File: config.mk
export PLATFORM = ihp-sg13g2
export DESIGN_NAME = clkdiv
export DESIGN_NICKNAME = d
export VERILOG_FILES = /design/src/rtl/clkdiv.sv
export SDC_FILE = /design/constraint.sdc
export NUM_CORES = 1
export LEC_CHECK = 0
export ABC_CLOCK_PERIOD_IN_PS = 3100
export BUFFER_PORTS_ARGS = -buffer_cell sg13g2_buf_4
export CAP_MARGIN = 10
export CORE_ASPECT_RATIO = 0.8
export CORE_MARGIN = 30
export CORE_UTILIZATION = 25
export DETAILED_ROUTE_END_ITERATION = 8
export PLACE_DENSITY = 0.54
export SYNTH_ARGS = -nofsm -noshare
export SYNTH_HDL_FRONTEND = slang
export SYNTH_SLANG_ARGS = --single-unit
File: constraint.sdc
create_clock -name clk -period 3.1 [get_ports clk]
set_input_delay 0.465 -clock clk [delete_from_list [all_inputs] [get_ports clk]]
set_output_delay 0.465 -clock clk [all_outputs]
set_load 0.005 [all_outputs]
File: src/rtl/clkdiv.sv
// Three-way clock divider for the sequential switch. Input 0 is the clock, input 1 re-aligns all
// dividers to the next input-0 rising edge, and input 2 mutes the divided outputs.
module clkdiv #(
  parameter int DIV1 = 2,
  parameter int DIV2 = 4,
  parameter int DIV3 = 8
) (
  input  logic               clk,
  input  logic               rst,
  input  logic               sample_valid,
  input  logic signed [15:0] sample_in0,
  input  logic signed [15:0] sample_in1,
  input  logic signed [15:0] sample_in2,
  input  logic signed [15:0] sample_in3,
  output logic signed [15:0] sample_out0,
  output logic signed [15:0] sample_out1,
  output logic signed [15:0] sample_out2,
  output logic signed [15:0] sample_out3
);

  localparam logic signed [15:0] SCH_HI = 16'sd8000;
  localparam logic signed [15:0] SCH_LO = 16'sd2000;
  localparam logic signed [15:0] OUT_HI = 16'sd20000;
  localparam logic signed [15:0] OUT_LO = 16'sd0;

  function automatic logic schmitt(input logic st, input logic signed [15:0] s);
    if (!st) return (s > SCH_HI);
    return !(s < SCH_LO);
  endfunction

  function automatic logic [6:0] advance(input logic [6:0] h, input int div);
    if (h == 7'(2 * div - 1)) return 7'd0;
    return h + 7'd1;
  endfunction

  function automatic logic signed [15:0] level_out(input logic on);
    return on ? OUT_HI : OUT_LO;
  endfunction

  logic       clk_hi, rst_hi, mute_hi, pending;
  logic [6:0] h1, h2, h3;

  logic       clk_nx, rst_nx, mute_nx, pend_nx;
  logic [6:0] h1_nx, h2_nx, h3_nx;
  logic       rise, fall, trig;
  logic signed [15:0] out0_nx, out1_nx, out2_nx, out3_nx;

  logic unused_in3;
  assign unused_in3 = ^sample_in3;

  always_comb begin
    clk_nx  = schmitt(clk_hi, sample_in0);
    rst_nx  = schmitt(rst_hi, sample_in1);
    mute_nx = schmitt(mute_hi, sample_in2);
    rise    = clk_nx & ~clk_hi;
    fall    = ~clk_nx & clk_hi;
    trig    = rst_nx & ~rst_hi;
    pend_nx = pending;
    h1_nx   = h1;
    h2_nx   = h2;
    h3_nx   = h3;
    // A rising edge always wins over a simultaneous trigger and completes any pending re-alignment.
    if (rise && (pending || trig)) begin
      h1_nx   = 7'd0;
      h2_nx   = 7'd0;
      h3_nx   = 7'd0;
      pend_nx = 1'b0;
    end else if ((rise || fall) && !pending && !trig) begin
      h1_nx = advance(h1, DIV1);
      h2_nx = advance(h2, DIV2);
      h3_nx = advance(h3, DIV3);
    end else if (trig) begin
      pend_nx = 1'b1;
    end
    out0_nx = level_out(clk_nx);
    out1_nx = level_out((h1_nx < 7'(DIV1)) && !pend_nx && !mute_nx);
    out2_nx = level_out((h2_nx < 7'(DIV2)) && !pend_nx && !mute_nx);
    out3_nx = level_out((h3_nx < 7'(DIV3)) && !pend_nx && !mute_nx);
  end

  // Single register stage: state and outputs advance only on valid strobes
  always_ff @(posedge clk) begin
    if (rst) begin
      clk_hi      <= 1'b0;
      rst_hi      <= 1'b0;
      mute_hi     <= 1'b0;
      pending     <= 1'b1;
      h1          <= 7'd0;
      h2          <= 7'd0;
      h3          <= 7'd0;
      sample_out0 <= OUT_LO;
      sample_out1 <= OUT_LO;
      sample_out2 <= OUT_LO;
      sample_out3 <= OUT_LO;
    end else if (sample_valid) begin
      clk_hi      <= clk_nx;
      rst_hi      <= rst_nx;
      mute_hi     <= mute_nx;
      pending     <= pend_nx;
      h1          <= h1_nx;
      h2          <= h2_nx;
      h3          <= h3_nx;
      sample_out0 <= out0_nx;
      sample_out1 <= out1_nx;
      sample_out2 <= out2_nx;
      sample_out3 <= out3_nx;
    end
  end

endmodule

==> results of run 1 <==
placed cells by master, fill, tap and decap left out, types with 2 or more instances in the layout:
cell,netlist,routed
buf_4,3,70
tielo,1,44
dfrbpq_1,28,28
tiehi,1,28
nand2_1,27,27
a21oi_1,27,27
nor2_1,25,25
o21ai_1,25,25
nand3_1,18,18
and2_1,11,11
buf_1,65,11
nor3_1,10,10
a21o_1,10,10
inv_1,8,8
nor4_1,7,7
nand3b_1,7,7
a221oi_1,7,7
nand4_1,7,7
or2_1,6,6
and3_1,5,5
nand2b_1,5,5
buf_8,0,5
a22oi_1,3,3
and4_1,2,2
or3_1,2,2
nor2b_1,2,2
cell families after synthesis:
family,share of synthesized area [%]
compound gates,18.8
buf+inv,14.9
simple gates,31.5
flops,34.4
other cells,0.364
final cells by class:
cell class	count	share of cell area [%]
tie	72	10.1
timing repair buffer	81	21.3
sequential	28	26.6
multi-input combinational	210	38.9
clock buffer	5	2.29
inverter	8	0.845
power breakdown:
part           switching [uW]  internal (uW)  total, uW
Clock                    84.2            119        204
Combinational            59.5           58.3        118
Sequential               4.61            495        499
tightest hold or removal path, cell delays in order (launching register included):
cell,delay [ns]
dfrbpq_1,0.18
o21ai_1,0.04
a21oi_1,0.05
per-layer routing:
| layer | global-route usage, % | wire [um] | vias up |
|---|---|---|---|
| Metal2 | 9.80 | 6050 | 948 |
| Metal1 | - | - | 1177 |
| Metal4 | 0 | 73 | 0 |
| Metal3 | 7.29 | 5200 | 22 |
| Metal5 | 0 | 0 | - |
through the flow:
stage	power (uW)	area (um2)	util (%)	hold WS, ns
after floorplan	567	4490	-	0.281
after global placement	616	5040	32.7	0.295
after detailed placement	618	5040	32.7	0.299
after CTS	824	5150	33.4	0.309
after global routing	853	5150	33.4	0.324
final	821	5150	33.4	0.306
worst paths after layout:
path / start / endpoint / slack, ns / depth (start not counted)
worst max-delay path: sample_in0[13] / h3[2] / 1.12 / 9
worst min-delay path: rst_hi / rst_hi / 0.31 / 2
worst max register to register: sample_out0[11] / h3[6] / 1.31 / 8
worst min register to register: rst_hi / rst_hi / 0.31 / 2
==> flow_summary.ini, run 1 <==
[setup_path]
cp_num_buf_inv = 2
critPathTopFamily = simple AND/OR/NAND/NOR gates
crit_arrival_ns = 2.00
endpoint_kind = flop
worstPathMaxFanout = 7
path_cells = buf_4 > nor4_1 > or2_1 > nand3_1 > a221oi_1 > buf_1 > nand2_1 > nor3_1 > a21o_1
critPathSlowestCell = a221oi_1
cp.required_ns = 3.13
worstSetupPathType = input pin to flop
cp-start-kind = input pin
max_stage_delay_ns = 0.42

[detailed_routing]
dr.pass1.iters = 6
vias = 2147
route.detailed.drc = 0
antenna_left = 0
avgRoutedWirePerCell_um = 28.0
viasPerCell = 5.31
wl_um = 11300
first_iter_violations = 103

[global_route]
antenna_found_initial = 0
grt_max_degree = 9
groute.usage.overall_pct = 4.22
grt_pass1_wl_um = 16400
overflow = 0
grt_pass1_vias = 2313

[yosys]
syn-instance-count = 320
syn_area_mm2 = 0.00398
ys_types = 30
ys_seq_area_share_pct = 34.4
synth_top_area_share_pct = 34.4
yosysMostFrequentCell = buf_1
synth.avg_cell_area_um2 = 12.5
yosysTopAreaCell = dfrbpq_1
yosys_warnings = 1
ys_top_cells_by_area = dfrbpq_1 (34%), buf_1 (12%), a21oi_1 (6.1%)
synth_ff_type = dfrbpq_1
synth_top_cells_by_count = buf_1 (65), dfrbpq_1 (28), a21oi_1 (27), nand2_1 (27)
ys_ff_latch = 28

[final_layout]
stdcell_count = 404
fillCellCount = 1050
largestRegisters = h1: 7 flops, h2: 7 flops, h3: 7 flops
seqCellArea_mm2 = 0.00137
num_antenna_cells = 0
design.final.nets = 473
layout-drive-gt1-share_pct = 19.3
area_growth_pct = 29.4
multi_input_area_mm2 = 0.00200

[sta]
rsz0062_at_grt = no
fin_tns_setup_ns = 0
tightest_slew_ns = 0.455
drv_fanout = 0
finalHoldViolations = 0
worst_clock_skew_ns = 0.00160
fin_ws_ns = 1.12
fmax_mhz = 506
setup_viol_count_final = 0
slew_violations = 0
final.period_utilization_pct = 63.8
slew_headroom_pct = 81.9
min_period_ns = 1.98

[pwr]
ir_drop_v = 0.00251
p_per_area_mw_per_mm2 = 159
p_leak_uw = 0.660

[hold_path]
worstHoldPathType = flop to flop

[die]
fp.coreArea_mm2 = 0.0154
die_area_mm2 = 0.0348
tap-cell-count = 0
die_w_um = 201
dieHeight_um = 173
rows = 29
initial_core_util_pct = 25.8
io_pins = 131

[run_status]
status = finished, final reports clean

[clock_tree]
cts_buffers = 5
hold_buffers = 0
clk_pin_slew_worst_paths_ns = 0.03
root_buffer = buf_8
clockBufferDepth = 2
cts_tree = built
cts_setup_buffers = 0
cts-resized-gates = 0
insertion_delay_ns = 0.14
cts.sinks = 28
h-tree-depth = 2

[placement]
place.gp.congestion = 0.573
dp_cells = 399
place.port_buffers = 70
dp_hpwl_um = 9980
post-place-ws_ns = 0.968

[run]
cap_violations = 0
No activity file was read; power rests on OpenSTA's default activity.
==> inputs of run 2 (changes only) <==
Settings changed: ABC_AREA set to 1, ABC_CLOCK_PERIOD_IN_PS 3100 to 1900.
Clock period 3.1 ns to 1.9 ns, I/O delays scaled along.
==> flow_summary.ini, run 2 <==
[detailed_routing]
viasPerCell = 4.63
wl_metal4_um = 44
wl_um = 9840
first_iter_violations = 62
wl_metal3_um = 3880
route.detailed.drc = 0
metal2_length_um = 5910
antenna_left = 0
avgRoutedWirePerCell_um = 23.3
vias = 1954
dr.pass1.iters = 4

[clock_tree]
cts_setup_buffers = 0
root_buffer = buf_4
clockBufferDepth = 2
cts.sinks = 28
h-tree-depth = 2
hold_buffers = 0
insertion_delay_ns = 0.20
clk_pin_slew_worst_paths_ns = 0.05
cts_buffers = 5
cts_tree = built
cts-resized-gates = 0

[sta]
drv_fanout = 0
whs_ns = 0.240
setup_viol_count_final = 0
fmax_mhz = 612
fin_tns_setup_ns = 0
fin_ws_ns = 0.267
final.period_utilization_pct = 85.9
worst_clock_skew_ns = 0.00636
min_period_ns = 1.63
finalHoldViolations = 0
rsz0062_at_grt = no
slew_headroom_pct = 90.0
tightest_slew_ns = 0.250
slew_violations = 0

[setup_path]
crit_top_cell = nand2_2
cp.required_ns = 1.98
endpoint_kind = flop
path_cells = buf_4 > nor2_2 > nand3_1 > nand2_1 > nand2_1 > nand2_1 > nand2_2 > nand2_2 > nand2_2 > nor2_2 > nand3_1 > inv_2 > nand3_1 > nor2b_2 > a21oi_2 > o21ai_1 > nand2_2 > a21oi_2
cp-start-kind = input pin
worstPathMaxFanout = 6
max_stage_delay_ns = 0.15
crit_arrival_ns = 1.71
worstSetupPathType = input pin to flop
critPathSlowestCell = nor2_2

[yosys]
ys_ff_latch = 28
synth_top_area_share_pct = 35.6
ys_seq_area_share_pct = 35.6
yosysTopAreaCell = dfrbpq_1
yosysMostFrequentCell = buf_1
ys_types = 27
synth_ff_type = dfrbpq_1
yosys_warnings = 1
synth.avg_cell_area_um2 = 11.6
syn-instance-count = 331
ys_top_cells_by_area = dfrbpq_1 (36%), buf_1 (13%), a21oi_1 (7.8%)
syn_area_mm2 = 0.00385
synth_top_cells_by_count = buf_1 (67), nand2_1 (40), inv_1 (35)

[final_layout]
design_area_mm2 = 0.00506
largestRegisters = h1: 7 flops, h2: 7 flops, h3: 7 flops
final_cell_mix = buf_4 (75), tielo (44), nand2_1 (40)
fillCellCount = 1026
area_growth_pct = 31.3
stdcell_count = 422
design.final.nets = 491
num_antenna_cells = 0
final_common_cell = buf_4
layout-drive-gt1-share_pct = 23.7

[die]
die_area_mm2 = 0.0340
io_pins = 131
initial_core_util_pct = 25.4
dieHeight_um = 171
die_w_um = 199
fp.coreArea_mm2 = 0.0152
tap-cell-count = 0
rows = 29

[placement]
place.port_buffers = 70
dp_cells = 417
post-place-ws_ns = 0.0311
dp_hpwl_um = 8830
dpl_cell_area_mm2 = 0.00498
place.gp.congestion = 0.538

[run_status]
status = finished, final reports clean

[global_route]
grt_max_degree = 9
grt_pass1_wl_um = 14500
groute.usage.overall_pct = 3.81
grt_pass1_vias = 2095
antenna_found_initial = 0
overflow = 0

[pwr]
ir_drop_v = 0.00167
p_leak_uw = 0.652
p_per_area_mw_per_mm2 = 253

[run]
cap_violations = 0

[hold_path]
worstHoldPathType = input pin to flop
## run 2: where the power goes
group,switching (uW),internal (uW)
clock,122,97.5
combinational,106,107
sequential,17.7,828
## run 2: layout make-up
type / count / area [um2] / share of cell area [%]
multi-input combinational: 197 / 1770 / 35.1
tie: 72 / 523 / 10.3
inverter: 37 / 205 / 4.05
sequential: 28 / 1370 / 27.1
timing repair buffer: 83 / 1110 / 22.0
clock buffer: 5 / 72.6 / 1.44
## run 2: worst paths after layout
kind | startpoint | end | slack [ns] | cells past startpoint
max reg2reg | sample_out0[11] | sample_out2[11] | 0.33 | 12
max | sample_in1[5] | sample_out2[11] | 0.27 | 18
min reg2reg | h3[0] | h3[0] | 0.30 | 1
min | rst | sample_out2[11] | 0.24 | 2
## run 2: cell families (layout without fill, tap and decap cells)
group / count (synthesis) / after routing / share of synthesized area [%]
simple gates: 130 / 130 / 29.4
buf+inv: 104 / 125 / 18.0
compound gates: 65 / 65 / 15.9
flops: 28 / 28 / 35.6
other cells: 2 / 72 / 0.377
xor+xnor: 2 / 2 / 0.754
## run 2: stage by stage
step                utilization [%]  total power [uW]
finish                         33.4              1280
global route                   33.4              1340
CTS                            33.4              1290
detailed placement             32.9              1070
global placement               32.9              1060
floorplan                         -               978
## run 2: worst max-delay path: cells and delay by family
family          cells  cell delay, ns
simple gates       13            1.09
compound gates      3            0.21
buf+inv             2            0.12
## run 2: metal layers
metal | vias up | share of wire, % | GRT usage [%]
Metal5 | - | 0 | 0
Metal4 | 0 | 0.45 | 0.0132
Metal3 | 9 | 39 | 5.47
Metal2 | 812 | 60 | 10.3
Metal1 | 1133 | - | -
==> inputs of run 3 (changes only) <==
Settings changed: ABC_AREA 1 to not set, CORE_UTILIZATION 25 to 48, PLACE_DENSITY 0.54 to 0.89.
==> flow_summary.ini, run 3 (synthesis gave the netlist of run 1 again) <==
[global_route]
gr-usage-metal2_pct = 16.2
use_metal4_pct = 0
overflow = 0
grt.busiest_layer = Metal2
grt_max_degree = 9
antenna_found_initial = 0
groute.usage.overall_pct = 6.41
metal3_usage_pct = 10.2
grt_pass1_wl_um = 16400
grt_pass1_vias = 2302

[die]
initial_core_util_pct = 49.6
die_area_mm2 = 0.0229
io_pins = 131
dieHeight_um = 141
rows = 21
fp.coreArea_mm2 = 0.00804
tap-cell-count = 0
die_w_um = 162

[final_layout]
area_growth_pct = 29.3
design.final.nets = 479
design_area_mm2 = 0.00515
final_cell_mix = buf_4 (75), tielo (44), dfrbpq_1 (28), tiehi (28)
largestRegisters = h1: 7 flops, h2: 7 flops, h3: 7 flops
fillCellCount = 451
final_common_cell = buf_4
layout-drive-gt1-share_pct = 19.0
num_antenna_cells = 0

[sta]
setup_viol_count_final = 0
finalHoldViolations = 0
slew_headroom_pct = 87.8
slew_violations = 0
fin_tns_setup_ns = 0
rsz0062_at_grt = no
fmax_mhz = 641
final.period_utilization_pct = 82.2
tightest_slew_ns = 0.306
min_period_ns = 1.56
drv_fanout = 0
worst_clock_skew_ns = 0.00559

[placement]
place.port_buffers = 70
dpl_cell_area_mm2 = 0.00508
place.gp.congestion = 0.592
dp_hpwl_um = 9660

[detailed_routing]
wl_metal4_um = 266
first_iter_violations = 127
vias = 2268
dr.pass1.iters = 4
wl_metal3_um = 4840
wl_um = 11000
antenna_left = 0
route.detailed.drc = 0
metal2_length_um = 5900
avgRoutedWirePerCell_um = 26.8
viasPerCell = 5.53

[clock_tree]
hold_buffers = 0
cts.sinks = 28
clockBufferDepth = 2
cts_buffers = 5
insertion_delay_ns = 0.20
clk_pin_slew_worst_paths_ns = 0.05
cts_setup_buffers = 0
root_buffer = buf_4
h-tree-depth = 2
cts_tree = built
cts-resized-gates = 0

[setup_path]
worstPathMaxFanout = 8
worstSetupPathType = flop to flop
cp-start-kind = flop
crit_arrival_ns = 1.64
cp.required_ns = 1.98
endpoint_kind = flop

[run_status]
status = finished, final reports clean

[pwr]
p_leak_uw = 0.203
ir_drop_v = 0.00343
p_per_area_mw_per_mm2 = 237

[run]
cap_violations = 0

[hold_path]
worstHoldPathType = input pin to flop
==> run 3: power by group <==
group | switching [uW] | internal [uW]
combinational | 98.3 | 96.3
clock | 118 | 97.4
sequential | 6.62 | 804
==> run 3: path summary, 6_finish.rpt <==
path                            cells after the start             from  slack [ns]     end
worst max register to register                      9  sample_out0[11]        0.34   h3[5]
worst min-delay path                                2              rst        0.25  rst_hi
worst min register to register                      2           rst_hi        0.31  rst_hi
worst max-delay path                                9  sample_out0[11]        0.34   h3[5]
==> run 3: layout make-up <==
type / instances / area, um2 / share of cell area, %
multi-input cells: 210 / 2000 / 38.9
flip-flops and latches: 28 / 1370 / 26.6
repair buffers: 87 / 1140 / 22.1
inverters: 8 / 43.5 / 0.845
clock buffers: 5 / 72.6 / 1.41
tie cells: 72 / 523 / 10.1
==> run 3: stage by stage <==
stage | utilization, % | power, uW | setup slack (ns) | cells | hold slack [ns]
2_1_floorplan | - | 925 | 0.399 | 390 | 0.281
3_3_place_gp | 63.2 | 1000 | 0.199 | 405 | 0.289
3_5_place_dp | 63.2 | 1010 | 0.179 | 405 | 0.295
4_1_cts | 64.1 | 1220 | 0.361 | 410 | 0.241
5_1_grt | 64.1 | 1270 | 0.202 | 410 | 0.242
6_report | 64.1 | 1220 | 0.339 | 410 | 0.248
==> run 3: critical path: stages, from the launching register on <==
cell	delay, ns
dfrbpq_1	0.19
or2_1	0.12
nor4_2	0.17
a22oi_1	0.10
buf_1	0.16
a221oi_1	0.26
buf_1	0.17
a21oi_1	0.08
o21ai_1	0.11
a21oi_1	0.08
==> run 3: layer usage <==
metal   vias to the layer above  share of wire (%)
Metal5                        -                  0
Metal4                        0                2.4
Metal1                     1189                  -
Metal3                       45                 44
Metal2                     1034                 54
